File: config.mk
export PLATFORM = asap7
export DESIGN_NAME = ram_port_arbiter_flat
export DESIGN_NICKNAME = d
export VERILOG_FILES = /design/src/rtl/ram_port_arbiter_pkg.sv /design/src/rtl/ram_port_arbiter_if.sv /design/src/rtl/ram_port_arbiter_rr_pick3.sv /design/src/rtl/ram_port_arbiter.sv /design/src/flat_wrapper.sv
export SDC_FILE = /design/constraint.sdc
export NUM_CORES = 1
export LEC_CHECK = 0
export ABC_AREA = 1
export BUFFER_PORTS_ARGS = -buffer_cell BUFx2_ASAP7_75t_R
export CAP_MARGIN = 20
export CORE_ASPECT_RATIO = 1.2
export CORE_MARGIN = 1
export CORE_UTILIZATION = 56
export CORNER = WC
export CTS_CLUSTER_SIZE = 14
export DETAILED_ROUTE_END_ITERATION = 7
export GPL_TIMING_DRIVEN = 0
export PLACE_DENSITY = 0.91
export SLEW_MARGIN = 0
export SYNTH_ARGS = -nofsm -noshare
export SYNTH_HDL_FRONTEND = slang
export SYNTH_SLANG_ARGS = --single-unit
File: constraint.sdc
# times in ps, capacitances in fF
create_clock -name clk_i -period 1000 [get_ports clk_i]
set_input_delay 100 -clock clk_i [delete_from_list [all_inputs] [get_ports clk_i]]
set_output_delay 100 -clock clk_i [all_outputs]
set_load 3 [all_outputs]
File: src/rtl/ram_port_arbiter_pkg.sv
`default_nettype none
// ============================================================================
// ram_arb_pkg : shared constants, FSM encoding and helpers for ram_port_arbiter
// Rev 1.0
// ============================================================================
package ram_arb_pkg;

  localparam int N_PORTS  = 3;
  localparam int P_RX     = 0;
  localparam int P_CORE   = 1;
  localparam int P_TX     = 2;
  localparam int LOCK_MAX = 256;
  localparam int LOCK_CW  = $clog2(LOCK_MAX);

  typedef enum logic [0:0] {
    ARB    = 1'b0,
    LOCKED = 1'b1
  } arb_state_e;

  function automatic logic [1:0] onehot_to_idx(input logic [N_PORTS-1:0] oh);
    if (oh[P_TX])        return 2'(P_TX);
    else if (oh[P_CORE]) return 2'(P_CORE);
    else                 return 2'(P_RX);
  endfunction

endpackage
`default_nettype wire

File: src/rtl/ram_port_arbiter_if.sv
`default_nettype none
// ============================================================================
// ram_port_arbiter_if : requester-side and RAM-side bus of the frame RAM arbiter
// Rev 1.0
// ============================================================================
interface ram_port_arbiter_if
  import ram_arb_pkg::*;
#(
  parameter int DW = 8,
  parameter int AW = 17
);
  logic [N_PORTS-1:0]    req_i;
  logic [N_PORTS-1:0]    we_i;
  logic [N_PORTS-1:0]    lock_i;
  logic [N_PORTS*AW-1:0] addr_i;
  logic [N_PORTS*DW-1:0] wdata_i;
  logic [N_PORTS-1:0]    gnt_o;
  logic [N_PORTS-1:0]    rvalid_o;
  logic [DW-1:0]         rdata_o;
  logic [N_PORTS-1:0]    err_o;
  logic                  ram_en_o;
  logic                  ram_we_o;
  logic [AW-1:0]         ram_addr_o;
  logic [DW-1:0]         ram_wdata_o;
  logic [DW-1:0]         ram_rdata_i;
  logic                  busy_o;

  modport slave (
    input  req_i, we_i, lock_i, addr_i, wdata_i, ram_rdata_i,
    output gnt_o, rvalid_o, rdata_o, err_o, ram_en_o, ram_we_o,
           ram_addr_o, ram_wdata_o, busy_o
  );

  modport master (
    output req_i, we_i, lock_i, addr_i, wdata_i, ram_rdata_i,
    input  gnt_o, rvalid_o, rdata_o, err_o, ram_en_o, ram_we_o,
           ram_addr_o, ram_wdata_o, busy_o
  );
endinterface
`default_nettype wire

File: src/rtl/ram_port_arbiter_rr_pick3.sv
`default_nettype none
// ============================================================================
// rr_pick3 : 3-way round-robin selector, search order ptr+1, ptr+2, ptr
// Rev 1.0
// ============================================================================
module rr_pick3 (
  input  logic [2:0] req,
  input  logic [1:0] ptr,
  output logic [2:0] gnt
);

  always_comb begin
    gnt = 3'b000;
    case (ptr)
      2'd0: begin
        if (req[1])      gnt = 3'b010;
        else if (req[2]) gnt = 3'b100;
        else if (req[0]) gnt = 3'b001;
      end
      2'd1: begin
        if (req[2])      gnt = 3'b100;
        else if (req[0]) gnt = 3'b001;
        else if (req[1]) gnt = 3'b010;
      end
      default: begin
        if (req[0])      gnt = 3'b001;
        else if (req[1]) gnt = 3'b010;
        else if (req[2]) gnt = 3'b100;
      end
    endcase
  end

endmodule
`default_nettype wire

File: src/rtl/ram_port_arbiter.sv
`default_nettype none
// ============================================================================
// ram_port_arbiter : round-robin share of one single-port frame RAM among three
//                    requesters, with burst lock and out-of-range trapping
// Rev 1.0
// ============================================================================
module ram_port_arbiter
  import ram_arb_pkg::*;
#(
  parameter int DW     = 8,
  parameter int AW     = 17,
  parameter int DEPTH  = 76800,
  parameter int RD_LAT = 1
) (
  input  logic                     clk_i,
  input  logic                     rst_i,
  ram_port_arbiter_if.slave        bus
);

  arb_state_e               state_q, state_d;
  logic [1:0]               ptr_q, ptr_d;
  logic [1:0]               owner_q, owner_d;
  logic [LOCK_CW-1:0]       cnt_q, cnt_d;

  logic [N_PORTS-1:0]       eligible, pick, gnt;
  logic [1:0]               win_idx;
  logic [AW-1:0]            win_addr;
  logic [DW-1:0]            win_wdata;
  logic                     win_we, win_lock, win_oor, any_gnt;

  logic                     en_q, we_q;
  logic [AW-1:0]            addr_q;
  logic [DW-1:0]            wdata_q;
  logic [N_PORTS-1:0]       tag_q [RD_LAT+1];
  logic [RD_LAT:0]          oor_q;
  logic                     tag_any;
  logic [N_PORTS-1:0]       valid_out;

  always_comb begin
    eligible = bus.req_i;
    if (state_q == LOCKED) eligible = bus.req_i & (3'b001 << owner_q);
  end

  rr_pick3 u_pick (
    .req (eligible),
    .ptr (ptr_q),
    .gnt (pick)
  );

  assign gnt       = pick & {N_PORTS{~rst_i}};
  assign any_gnt   = |gnt;
  assign win_idx   = onehot_to_idx(pick);
  assign win_addr  = bus.addr_i[int'(win_idx)*AW +: AW];
  assign win_wdata = bus.wdata_i[int'(win_idx)*DW +: DW];
  assign win_we    = bus.we_i[win_idx];
  assign win_lock  = bus.lock_i[win_idx];
  assign win_oor   = {1'b0, win_addr} >= (AW+1)'(DEPTH);

  always_comb begin
    state_d = state_q;
    ptr_d   = ptr_q;
    owner_d = owner_q;
    cnt_d   = cnt_q;
    if (any_gnt) ptr_d = win_idx;
    case (state_q)
      ARB: begin
        if (any_gnt && win_lock) begin
          state_d = LOCKED;
          owner_d = win_idx;
          cnt_d   = LOCK_CW'(1);
        end
      end
      LOCKED: begin
        // The grant that reaches LOCK_MAX ends the burst so other ports get a turn
        if (any_gnt) begin
          if (!win_lock || cnt_q == LOCK_CW'(LOCK_MAX-1)) state_d = ARB;
          else                                              cnt_d   = cnt_q + 1'b1;
        end else if (!bus.req_i[owner_q] && !bus.lock_i[owner_q]) begin
          state_d = ARB;
          ptr_d   = owner_q;
        end
      end
      default: state_d = ARB;
    endcase
  end

  always_ff @(posedge clk_i) begin
    if (rst_i) begin
      state_q <= ARB;
      // Last winner taken as port 2 so port 0 leads the first search
      ptr_q   <= 2'(N_PORTS-1);
      owner_q <= 2'd0;
      cnt_q   <= '0;
      en_q    <= 1'b0;
      we_q    <= 1'b0;
      addr_q  <= '0;
      wdata_q <= '0;
      oor_q   <= '0;
      for (int i = 0; i <= RD_LAT; i++) tag_q[i] <= '0;
    end else begin
      state_q <= state_d;
      ptr_q   <= ptr_d;
      owner_q <= owner_d;
      cnt_q   <= cnt_d;
      en_q    <= any_gnt && !win_oor;
      if (any_gnt) begin
        we_q    <= win_we;
        addr_q  <= win_addr;
        wdata_q <= win_wdata;
      end
      tag_q[0] <= (any_gnt && !win_we) ? gnt : '0;
      oor_q[0] <= any_gnt && win_oor;
      for (int i = 1; i <= RD_LAT; i++) begin
        tag_q[i] <= tag_q[i-1];
        oor_q[i] <= oor_q[i-1];
      end
    end
  end

  always_comb begin
    tag_any = 1'b0;
    for (int i = 0; i <= RD_LAT; i++) tag_any = tag_any | (|tag_q[i]);
  end

  assign valid_out       = tag_q[RD_LAT] & {N_PORTS{~rst_i}};
  assign bus.gnt_o       = gnt;
  assign bus.err_o       = gnt & {N_PORTS{win_oor}};
  assign bus.rvalid_o    = valid_out;
  assign bus.rdata_o     = (|valid_out && !oor_q[RD_LAT]) ? bus.ram_rdata_i : '0;
  assign bus.ram_en_o    = en_q & ~rst_i;
  assign bus.ram_we_o    = we_q & ~rst_i;
  assign bus.ram_addr_o  = addr_q;
  assign bus.ram_wdata_o = wdata_q;
  assign bus.busy_o      = ((state_q == LOCKED) | tag_any) & ~rst_i;

endmodule
`default_nettype wire

File: src/flat_wrapper.sv
// flat-port wrapper written by rule: the top's interface ports become plain ports
module ram_port_arbiter_flat import ram_arb_pkg::*;
#(
  parameter int DW     = 8,
  parameter int AW     = 17,
  parameter int DEPTH  = 76800,
  parameter int RD_LAT = 1
)
  (clk_i, rst_i, bus_req_i, bus_we_i, bus_lock_i, bus_addr_i, bus_wdata_i, bus_ram_rdata_i, bus_gnt_o, bus_rvalid_o, bus_rdata_o, bus_err_o, bus_ram_en_o, bus_ram_we_o, bus_ram_addr_o, bus_ram_wdata_o, bus_busy_o);
  ram_port_arbiter_if #(.DW(DW), .AW(AW)) bus_i ();
  input  logic clk_i;
  input  logic rst_i;
  input wire logic [$bits(bus_i.req_i)-1:0] bus_req_i;
  input wire logic [$bits(bus_i.we_i)-1:0] bus_we_i;
  input wire logic [$bits(bus_i.lock_i)-1:0] bus_lock_i;
  input wire logic [$bits(bus_i.addr_i)-1:0] bus_addr_i;
  input wire logic [$bits(bus_i.wdata_i)-1:0] bus_wdata_i;
  input wire logic [$bits(bus_i.ram_rdata_i)-1:0] bus_ram_rdata_i;
  output wire logic [$bits(bus_i.gnt_o)-1:0] bus_gnt_o;
  output wire logic [$bits(bus_i.rvalid_o)-1:0] bus_rvalid_o;
  output wire logic [$bits(bus_i.rdata_o)-1:0] bus_rdata_o;
  output wire logic [$bits(bus_i.err_o)-1:0] bus_err_o;
  output wire logic [$bits(bus_i.ram_en_o)-1:0] bus_ram_en_o;
  output wire logic [$bits(bus_i.ram_we_o)-1:0] bus_ram_we_o;
  output wire logic [$bits(bus_i.ram_addr_o)-1:0] bus_ram_addr_o;
  output wire logic [$bits(bus_i.ram_wdata_o)-1:0] bus_ram_wdata_o;
  output wire logic [$bits(bus_i.busy_o)-1:0] bus_busy_o;
  assign bus_i.req_i = bus_req_i;
  assign bus_i.we_i = bus_we_i;
  assign bus_i.lock_i = bus_lock_i;
  assign bus_i.addr_i = bus_addr_i;
  assign bus_i.wdata_i = bus_wdata_i;
  assign bus_i.ram_rdata_i = bus_ram_rdata_i;
  assign bus_gnt_o = bus_i.gnt_o;
  assign bus_rvalid_o = bus_i.rvalid_o;
  assign bus_rdata_o = bus_i.rdata_o;
  assign bus_err_o = bus_i.err_o;
  assign bus_ram_en_o = bus_i.ram_en_o;
  assign bus_ram_we_o = bus_i.ram_we_o;
  assign bus_ram_addr_o = bus_i.ram_addr_o;
  assign bus_ram_wdata_o = bus_i.ram_wdata_o;
  assign bus_busy_o = bus_i.busy_o;
  ram_port_arbiter #(.DW(DW), .AW(AW), .DEPTH(DEPTH), .RD_LAT(RD_LAT)) u_core (.clk_i(clk_i), .rst_i(rst_i), .bus(bus_i));
endmodule
==> results.txt, run 1 <==
pwr/cell area - 2820 nW/µm²
post-DR wirelength/cell - 1.79 µm
Syn Area/Cell - 0.114 µm²
full die area - 130 µm²
share of cells above drive strength 1 - 0.417
status - completed
Worst setup EP type - output pin
Crit Reg-Reg Startpoint - u_core.owner_q[1]$_SDFFE_PP0P_
Diodes inserted - 0
cell area after layout - 62.3 µm²
clk root buf - BUFx2
CTS max path bufs - 2
fin crit share - 0.781
number of I/O port buffers - 137
number of unique standard cell types used by synthesis - 25
CTS tree - built
Via-to-Cell Ratio - 6.41
ANT nets after route - 0
Leakage - 0.740 µW
DR pass1 iterations - 3
CP required - 900 ps
Layout area overhead - 26.4%
gr ovfl total - 0
critical setup path kind - flop to output pin
largest net degree at the start of global routing - 16
Clk Latency, worst-skew pair - 86 ps
Post-CTS Setup Repair Bufs - 0
hpwl dp - 976 µm
RSZ-0062 raised after global routing - false
Die Span X - 10.6 µm
Hold Vio Cnt, Final - 0
VDD IR max - 932 µV
Setup Skew - 8.66 ps
Core ar. - 85.2 µm²
worst r2r path cells - 11
Die Ht - 12.3 µm
# DRC - 0
reg2reg end - u_core.owner_q[0]$_SDFFE_PP0P_
Post-Route WL - 1170 µm
Hold Path End - u_core.tag_q[0][2]$_SDFF_PP0_
Initial DRC Count - 69
CTS H-Tree Depth - 2
Synth Register Bits - 48
overall global routing resource usage - 0.110
Max Cap Violations - 0
Post-Syn Area - 49.3 µm²
TritonCTS Sinks - 48
Max Freq - 1280 MHz
I/O pin count - 139
Hold Path Depth - 2
final setup TNS - 0 ps
Tmin final - 781 ps
Mapped Cells - 433
routability congestion estimate - 0.566
Hold-fix buffers, CTS - 0
Slew @ Worst Pin - 175 ps
worst relative slew slack - 0.453
CP arrival - 681 ps
first-pass GRT wire length - 1870 µm
Slew Viols, Final - 0
vias after detailed routing - 4182
worst min-delay path startpoint - bus_we_i[2]
# setup viols final - 0
Cell Area, Placed - 61.4 µm²
final hold slack - 20.6 ps
Initial Util - 0.578
vias in the first global route - 4116
Resize count post-CTS - 0
reg-to-reg setup timing slack - 402 ps
clk slew on worst S/H paths - 69 ps
Ys Warns - 1
CTS buffer count - 5
row cnt - 37
Syn Nets - 527
min-delay worst type - primary input to flop
Seq/Total Area, Yosys - 0.284
Nets - 671
CP Max Fanout - 10
CP startpoint kind - flop
## kinds of logic (layout without fill, tap and decap cells)
group	after synthesis	in the layout	synth area share
AO/OA/AOI/OAI	143	143	0.320
XOR/XNOR	2	2	0.00651
buffers and inverters	89	234	0.0986
flip-flops	48	48	0.284
AND/OR/NAND/NOR	151	151	0.291
## critical path: stages, from the launching register on
cell and delay, ps:
DFFHQNx1 127, INVx2 38, NAND2x1 26, AOI21x1 45
NAND2x1 36, OAI21x1 31, BUFx3 58, AND2x2 41
OAI21x1 25, NAND2x1 31, NOR2x1 24, NAND2x1 41
AOI21x1 24, BUFx2 44
## placed cells by master (no fill, tap or decap), drive strengths merged
cell    count
AO21       23
OAI21      26
BUF       168
NAND2      47
OR4         1
INV        66
AND3        5
AOI21      58
OR3         5
AND2       24
NAND3       9
XOR2        2
OA211      18
DFFHQN     48
AND4        1
NOR3        1
NOR2       58
OA21       18
## flip-flops by register name, indices dropped and copies added (netlist names)
name / flops
u_core.bus.ram_addr_o: 17
u_core.bus.ram_wdata_o: 8
u_core.cnt_q: 8
u_core.en_q: 1
u_core.oor_q: 2
u_core.owner_q: 2
u_core.ptr_q: 2
u_core.state_q: 1
u_core.tag_q: 6
u_core.we_q: 1
## routing by layer
layer | vias to the layer above | routed length, µm | GRT usage
M1 | 1681 | - | -
M2 | 2129 | 371 | 0.222
M3 | 280 | 574 | 0.230
M4 | 92 | 130 | 0.0348
M5 | 0 | 93 | 0.0491
M6 | 0 | 0 | 0
M7 | - | 0 | 0
## power by group
part / total, µW / leakage (µW) / switching, µW / internal (µW)
Clock: 26.1 / 0.0150 / 14.9 / 11.2
Combinational: 87.5 / 0.594 / 50.3 / 36.6
Sequential: 61.9 / 0.131 / 4.85 / 57.0
## per-stage QoR
| step | utilization | total power (µW) | cells | setup slack (ps) |
|---|---|---|---|---|
| 2_1_floorplan | - | 131 | 433 | 402 |
| 3_3_place_gp | 0.720 | 150 | 644 | 338 |
| 3_5_place_dp | 0.720 | 151 | 644 | 332 |
| 4_1_cts | 0.731 | 176 | 652 | 224 |
| 5_1_grt | 0.731 | 181 | 652 | 187 |
| 6_report | 0.731 | 176 | 652 | 219 |
## cell type report
type / instances / area, µm²
clock buffer: 7 / 0.773
clock inverter: 1 / 0.102
fill: 462 / 23.0
tap: 74 / 2.16
inverter: 65 / 2.95
buffer: 24 / 1.91
multi-input combinational: 296 / 30.4
sequential: 48 / 14.0
timing repair buffer: 137 / 9.99
## synth_stat cells (all sizes together)
cell / n / share of area
OA211: 18 / 0.043
NAND3: 9 / 0.032
INV: 65 / 0.060
AND2: 24 / 0.043
NOR2: 58 / 0.10
OAI21: 26 / 0.062
AOI21: 58 / 0.14
AND3: 5 / 0.0089
OA21: 18 / 0.037
XOR2: 2 / 0.0065
OR3: 5 / 0.0089
BUF: 24 / 0.039
DFFHQN: 48 / 0.28
NOR3: 1 / 0.0033
NAND2: 47 / 0.087
AND4: 1 / 0.0021
AO21: 23 / 0.041
OR4: 1 / 0.0021
## how the worst max path moves through the flow
stage                                   startpoint            to  slack [ps]  depth (start not counted)
detailed placement  u_core.owner_q[0]$_SDFFE_PP0P_  bus_err_o[0]         332                         13
CTS                 u_core.owner_q[0]$_SDFFE_PP0P_  bus_err_o[0]         224                         13
floorplan           u_core.owner_q[0]$_SDFFE_PP0P_  bus_err_o[0]         402                         12
finish              u_core.owner_q[0]$_SDFFE_PP0P_  bus_err_o[0]         219                         13
global route        u_core.owner_q[0]$_SDFFE_PP0P_  bus_err_o[0]         187                         13
global placement    u_core.owner_q[0]$_SDFFE_PP0P_  bus_err_o[0]         338                         13
(Power assumes the default switching activity.)
==> run 2, diff against run 1 <==
ABC_AREA = 0   (was 1)
CORE_UTILIZATION = 51   (was 56)
PLACE_DENSITY = 0.85   (was 0.91)
clock period = 740 ps   (was 1000 ps; I/O delays follow)
==> results.txt, run 2 <==
commonest non-fill, non-tap cell in the layout - BUFx2 (unchanged)
overall global routing resource usage - 0.114 (was 0.110)
Max Cap Violations - 0 (unchanged)
clock network power share - 0.177 (was 0.149)
DR pass1 iterations - 4 (was 3)
sequential power share - 0.352 (was 0.353)
Diodes inserted - 0 (unchanged)
ANT nets after route - 0 (unchanged)
clk root buf - BUFx2 (unchanged)
Setup Skew - 8.30 ps (was 8.66 ps)
post-DR wirelength/cell - 1.93 µm (was 1.79 µm)
Synth area leader - DFFHQNx1 (unchanged)
Slew Viols, Final - 0 (unchanged)
Worst setup EP type - output pin (unchanged)
worst relative slew slack - 0.593 (was 0.453)
Leakage - 0.792 µW (was 0.740 µW)
vias in the first global route - 4352 (was 4116)
vias after detailed routing - 4484 (was 4182)
share of cells above drive strength 1 - 0.489 (was 0.417)
simple-gate share of the synthesized area - 0.296 (was 0.291)
Core ar. - 88.6 µm² (was 85.2 µm²)
NetSw - 73.8 µW (was 70.0 µW)
Via-to-Cell Ratio - 6.93 (was 6.41)
Logic pwr share - 0.471 (was 0.498)
Filler cells - 503 (was 462)
CP Max Fanout - 10 (unchanged)
Cell Area, Placed - 58.7 µm² (was 61.4 µm²)
number of I/O port buffers - 138 (was 137)
Final Total Pwr - 218 µW (was 176 µW)
multi-input combinational cell area - 27.3 µm² (was 30.4 µm²)
Int Power - 144 µW (was 105 µW)
Initial Util - 0.524 (was 0.578)
commonest cells in the synthesized netlist - 63 x AND3x1, 49 x INVx1, 48 x DFFHQNx1 (was 60 x INVx1, 58 x AOI21x1, 57 x NOR2x1)
largest family of logic cells by synthesized area - simple AND/OR/NAND/NOR gates (was compound AO/OA/AOI/OAI gates)
CTS H-Tree Depth - 2 (unchanged)
reg-to-reg setup timing slack - 127 ps (was 402 ps)
clk slew on worst S/H paths - 68 ps (was 69 ps)
CP required - 666 ps (was 900 ps)
CTS max path bufs - 2 (unchanged)
max reg flops - 17 (unchanged)
final hold slack - 11.1 ps (was 20.6 ps)
Synth async-reset ratio - 0 (unchanged)
commonest cells after routing, fill and taps aside - 176 x BUFx2, 63 x AND3x1, 49 x INVx1 (was 159 x BUFx2, 60 x INVx1, 58 x AOI21x1)
Nets - 664 (was 671)
Clk Latency, worst-skew pair - 86 ps (about the same)
Mapped Cells - 414 (was 433)
Syn Area/Cell - 0.112 µm² (was 0.114 µm²)
critical setup path kind - flop to output pin (unchanged)
Layout area overhead - 31.0% (was 26.4%)
# setup viols final - 0 (unchanged)
xor-xnor portion of the synthesized cell area - 0 (was 0.00651)
Reg area - 14.0 µm² (unchanged)
Seq/Total Area, Yosys - 0.302 (was 0.284)
Die Span X - 10.7 µm (was 10.6 µm)
first-pass GRT wire length - 1930 µm (was 1870 µm)
Max Freq - 1390 MHz
cell area after layout - 60.8 µm² (was 62.3 µm²)
Hold Vio Cnt, Final - 0 (unchanged)
most common flop cell mapped by yosys - DFFHQNx1 (unchanged)
Hold-fix buffers, CTS - 0 (unchanged)
number of unique standard cell types used by synthesis - 33 (was 25)
post-place setup slack - 99.9 ps (was 332 ps)
Synth Register Bits - 48 (unchanged)
routability congestion estimate - 0.565 (was 0.566)
Post-Syn Area - 46.4 µm² (was 49.3 µm²)
Die Ht - 12.5 µm (was 12.3 µm)
switching share of total power - 0.338 (was 0.399)
gr ovfl total - 0 (unchanged)
full die area - 133 µm² (was 130 µm²)
Tmin final - 722 ps
Syn Nets - 508 (was 527)
pwr/cell area - 3590 nW/µm² (was 2820 nW/µm²)
hpwl dp - 996 µm (was 976 µm)
CP startpoint kind - flop (unchanged)
Adder-Cell Fraction of Synth Area - 0 (unchanged)
Cell Count, Final, Fillers Out - 647 (was 652)
TritonCTS Sinks - 48 (unchanged)
Post-Route WL - 1250 µm (was 1170 µm)
status - completed (unchanged)
setup ws final - 18.2 ps (was 219 ps)
Compound-Gate Fraction of Synth Area - 0.290 (was 0.320)
largest net degree at the start of global routing - 15 (was 16)
CTS tree - built (unchanged)
Slew @ Worst Pin - 130 ps (was 175 ps)
# DRC - 0 (unchanged)
I/O pin count - 139 (unchanged)
placed insts - 628 (was 644)
row cnt - 38 (was 37)
min-delay worst type - primary input to flop (unchanged)
Initial DRC Count - 136 (was 69)
cell with the most instances after synthesis - AND3x1 (was INVx1)
CTS buffer count - 5 (unchanged)
RSZ-0062 raised after global routing - true (was false)
Ys Warns - 1 (unchanged)
VDD IR max - 1300 µV (was 932 µV)
CP arrival - 648 ps (was 681 ps)
fin crit share - 0.975
top area cells in the synthesized netlist - DFFHQNx1 30%, AND3x1 12%, AO21x1 8.5% (was DFFHQNx1 28%, AOI21x1 14%, NOR2x1 10%)
top cell type's share of synthesized area - 0.302 (was 0.284)
[run 2: cell type report]
class,instances,share of cell area
multi-input combinational,278,0.449
sequential,48,0.230
timing repair buffer,149,0.181
buffer,36,0.0494
inverter,52,0.0381
tap,76,0.0365
clock buffer,8,0.0163
[run 2: kinds of logic after synthesis]
logic type	Yosys count
and+or+nand+nor	154
buffers and inverters	88
AOI/OAI and AO/OA	124
DFF	48
[run 2: layer usage]
| layer | global-route usage | vias up | routed length (µm) |
|---|---|---|---|
| M1 | - | 1749 | - |
| M2 | 0.226 | 2267 | 383 |
| M3 | 0.242 | 377 | 609 |
| M4 | 0.0366 | 91 | 164 |
| M5 | 0.0488 | 0 | 89 |
| M6 | 0 | 0 | 0 |
| M7 | 0 | - | 0 |
[run 2: through the flow]
| stage | util | TNS [ps] |
|---|---|---|
| after floorplan | - | 0 |
| after global placement | 0.662 | 0 |
| after detailed placement | 0.662 | 0 |
| after CTS | 0.675 | 0 |
| after global routing | 0.686 | -2.49 |
| final | 0.686 | 0 |
[run 2: repair_timing]
action / 4_1_cts / 5_1_grt
gates resized for setup: 1 / 6
pin swaps: 0 / 2
endpoints found under the setup margin: 3 / 3
endpoints found under the hold margin: 0 / 0
setup buffers: 2 / 9
[run 2: critical path: stages (launching register included)]
cell and delay (ps):
DFFHQNx1 114, INVx2 31, OR4x1 58, AO32x1 52, BUFx6f 33, BUFx6f 32
AND3x1 28, AO221x1 50, AO22x1 43, AO21x2 52, AND3x1 32, BUFx3 33
[run 2: power groups by stage]
stage / registers (µW) / clock network, µW / logic (µW)
final: 76.8 / 38.6 / 103
after global routing: 77.2 / 40.5 / 107
after CTS: 76.8 / 38.7 / 99.8
after detailed placement: 79.6 / 0 / 98.6
after global placement: 79.5 / 0 / 97.5
after floorplan: 79.2 / 0 / 75.8
[run 2: path summary, 6_finish.rpt]
kind | from | to | cells past startpoint
worst max-delay path | u_core.owner_q[1]$_SDFFE_PP0P_ | bus_err_o[0] | 11
worst min-delay path | bus_we_i[2] | u_core.tag_q[0][2]$_SDFF_PP0_ | 3
worst max register to register | u_core.owner_q[1]$_SDFFE_PP0P_ | u_core.cnt_q[5]$_SDFFE_PP0P_ | 10
worst min register to register | u_core.tag_q[0][2]$_SDFF_PP0_ | u_core.tag_q[0][5]$_SDFF_PP0_ | 1
==> run 3, diff against run 2 <==
CORE_ASPECT_RATIO = 1.75   (was 1.2)
MAX_ROUTING_LAYER = M5   (was unset)
SKIP_CTS_REPAIR_TIMING = 1   (was unset)
==> results.txt, run 3 (same netlist as run 2, synthesis figures left out) <==
Initial DRC Count - 79 (was 136)
CP required - 666 ps (about the same)
clk slew on worst S/H paths - 45 ps (was 68 ps)
Leakage - 0.780 µW (was 0.792 µW)
Max Cap Violations - 0 (unchanged)
clk root buf - BUFx4 (was BUFx2)
reg-to-reg setup timing slack - 155 ps (was 127 ps)
Clk Latency, worst-skew pair - 86 ps (about the same)
CP Max Fanout - 10 (unchanged)
pwr/cell area - 3480 nW/µm² (was 3590 nW/µm²)
vias in the first global route - 4211 (was 4352)
post-DR wirelength/cell - 1.96 µm (was 1.93 µm)
Die Ht - 14.6 µm (was 12.5 µm)
fin crit share - 0.972 (was 0.975)
reg2reg end - u_core.cnt_q[2]$_SDFFE_PP0P_ (was u_core.cnt_q[5]$_SDFFE_PP0P_)
Core ar. - 89.2 µm² (was 88.6 µm²)
Via-to-Cell Ratio - 6.70 (was 6.93)
max incr delay on CP - 105 ps (was 114 ps)
# setup viols final - 0 (unchanged)
worst relative slew slack - 0.620 (was 0.593)
Int Power - 135 µW (was 144 µW)
DR pass1 iterations - 4 (unchanged)
M2 Wirelength - 378 µm (was 383 µm)
CP arrival - 646 ps (was 648 ps)
crit path launch - u_core.state_q$_SDFF_PP0_ (was u_core.owner_q[1]$_SDFFE_PP0P_)
commonest non-fill, non-tap cell in the layout - BUFx2 (unchanged)
sequential power share - 0.363 (was 0.352)
CTS max path bufs - 2 (unchanged)
max reg flops - 17 (unchanged)
CTS buffer count - 5 (unchanged)
routed wl M3 - 678 µm (was 609 µm)
hpwl dp - 1040 µm (was 996 µm)
Initial Util - 0.520 (was 0.524)
routability congestion estimate - 0.616 (was 0.565)
Die Span X - 9.21 µm (was 10.7 µm)
Slew Viols, Final - 0 (unchanged)
ANT nets after route - 0 (unchanged)
TritonCTS Sinks - 48 (unchanged)
share of cells above drive strength 1 - 0.484 (was 0.489)
switching share of total power - 0.358 (was 0.338)
CTS H-Tree Depth - 2 (unchanged)
clock network power share - 0.154 (was 0.177)
I/O pin count - 139 (unchanged)
slowest CP cell - DFFHQNx1 (unchanged)
Diodes inserted - 0 (unchanged)
# DRC - 0 (unchanged)
Layout area overhead - 31.2% (was 31.0%)
overall global routing resource usage - 0.150 (was 0.114)
commonest cells after routing, fill and taps aside - 168 x BUFx2, 63 x AND3x1, 49 x INVx1 (was 176 x BUFx2, 63 x AND3x1, 49 x INVx1)
NetSw - 75.8 µW (was 73.8 µW)
Hold Vio Cnt, Final - 0 (unchanged)
Post-Route WL - 1290 µm (was 1250 µm)
critical setup path kind - flop to output pin (unchanged)
Setup Skew - 6.04 ps (was 8.30 ps)
status - completed (unchanged)
post-place setup slack - 98.1 ps (was 99.9 ps)
Crit Reg-Reg Startpoint - u_core.ptr_q[1]$_SDFF_PP1_ (was u_core.owner_q[1]$_SDFFE_PP0P_)
row cnt - 46 (was 38)
first-pass GRT wire length - 1980 µm (was 1930 µm)
CP startpoint kind - flop (unchanged)
min-delay worst type - primary input to flop (unchanged)
ordered cell list for the critical path - BUFx3 > OR4x1 > AO32x1 > BUFx6f > BUFx6f > AND3x1 > AO221x1 > AO22x1 > AO21x2 > AND3x1 > BUFx2 (was INVx2 > OR4x1 > AO32x1 > BUFx6f > BUFx6f > AND3x1 > AO221x1 > AO22x1 > AO21x2 > AND3x1 > BUFx3)
wire length on M4 - 125 µm (was 164 µm)
gr ovfl total - 0 (unchanged)
CTS tree - built (unchanged)
Tmin final - 720 ps (was 722 ps)
largest net degree at the start of global routing - 17 (was 15)
Worst setup EP type - output pin (unchanged)
Nets - 659 (was 664)
Cell Count, Final, Fillers Out - 658 (was 647)
worst r2r path cells - 10 (unchanged)
Worst setup endpoint - bus_err_o[1] (was bus_err_o[0])
full die area - 135 µm² (was 133 µm²)
Slew @ Worst Pin - 122 ps (was 130 ps)
VDD IR max - 1050 µV (was 1300 µV)
RSZ-0062 raised after global routing - false (was true)
vias after detailed routing - 4409 (was 4484)
setup ws final - 20.4 ps (was 18.2 ps)
Final Total Pwr - 212 µW (was 218 µW)
placed insts - 644 (was 628)
number of I/O port buffers - 138 (unchanged)
Logic pwr share - 0.483 (was 0.471)
Max Freq - 1390 MHz (about the same)
[run 3: cell types whose count changed in the layout (fill, tap and decap cells not counted)]
cell          change
AND2x2            -1
AND2x4            +1
BUFx2             -8
BUFx4f            -1
BUFx4             +5
BUFx24            -1
CKINVDCx5p33      +1
INVx3             +2
BUFx3             -3
[run 3: worst min path at each step]
stage / start / endpoint / slack (ps) / depth (start not counted)
3_3_place_gp: u_core.oor_q[0]$_SDFF_PP0_ / u_core.oor_q[1]$_SDFF_PP0_ / 72 / 1
4_1_cts: bus_we_i[2] / u_core.tag_q[0][2]$_SDFF_PP0_ / 11 / 3
3_5_place_dp: u_core.oor_q[0]$_SDFF_PP0_ / u_core.oor_q[1]$_SDFF_PP0_ / 75 / 1
5_1_grt: bus_we_i[2] / u_core.tag_q[0][2]$_SDFF_PP0_ / 8 / 3
6_report: bus_we_i[2] / u_core.tag_q[0][2]$_SDFF_PP0_ / 11 / 3
2_1_floorplan: u_core.oor_q[0]$_SDFF_PP0_ / u_core.oor_q[1]$_SDFF_PP0_ / 72 / 1
[run 3: area by class of cell]
class,count,area [µm²]
inverter,52,2.32
fill,493,28.3
multi-input combinational,278,27.3
tap,92,2.68
buffer,36,3.00
sequential,48,14.0
clock buffer,5,0.510
clock inverter,3,0.467
timing repair buffer,144,10.6
[run 3: critical path: cells and delay by family, from the launching register on]
family                 cells  cell delay [ps]
AOI/OAI and AO/OA          4              192
buffers and inverters      4              145
and+or+nand+nor            3              114
DFF                        1              105
[run 3: layer usage]
metal | up-vias | track usage | part of all wire
M7 | - | - | 0
M3 | 363 | 0.263 | 0.53
M4 | 111 | 0.0275 | 0.097
M5 | 0 | 0.0633 | 0.084
M1 | 1739 | - | -
M2 | 2196 | 0.202 | 0.29
M6 | 0 | - | 0
[run 3: power groups by stage]
| stage | registers, µW | logic [µW] | clock network (µW) |
|---|---|---|---|
| 3_5_place_dp | 79.7 | 99.0 | 0 |
| 6_report | 76.8 | 102 | 32.7 |
| 4_1_cts | 77.0 | 99.4 | 32.9 |
| 2_1_floorplan | 79.2 | 75.8 | 0 |
| 3_3_place_gp | 79.5 | 98.0 | 0 |
| 5_1_grt | 77.2 | 106 | 34.6 |
[run 3: through the flow]
step	hold WS [ps]	area, µm²	util	TNS (ps)
floorplan	71.7	46.4	-	0
global placement	72.3	59.2	0.663	0
detailed placement	75.0	59.2	0.663	0
CTS	11.3	60.1	0.674	-10.1
global route	8.30	60.9	0.683	0
finish	11.4	60.9	0.683	0
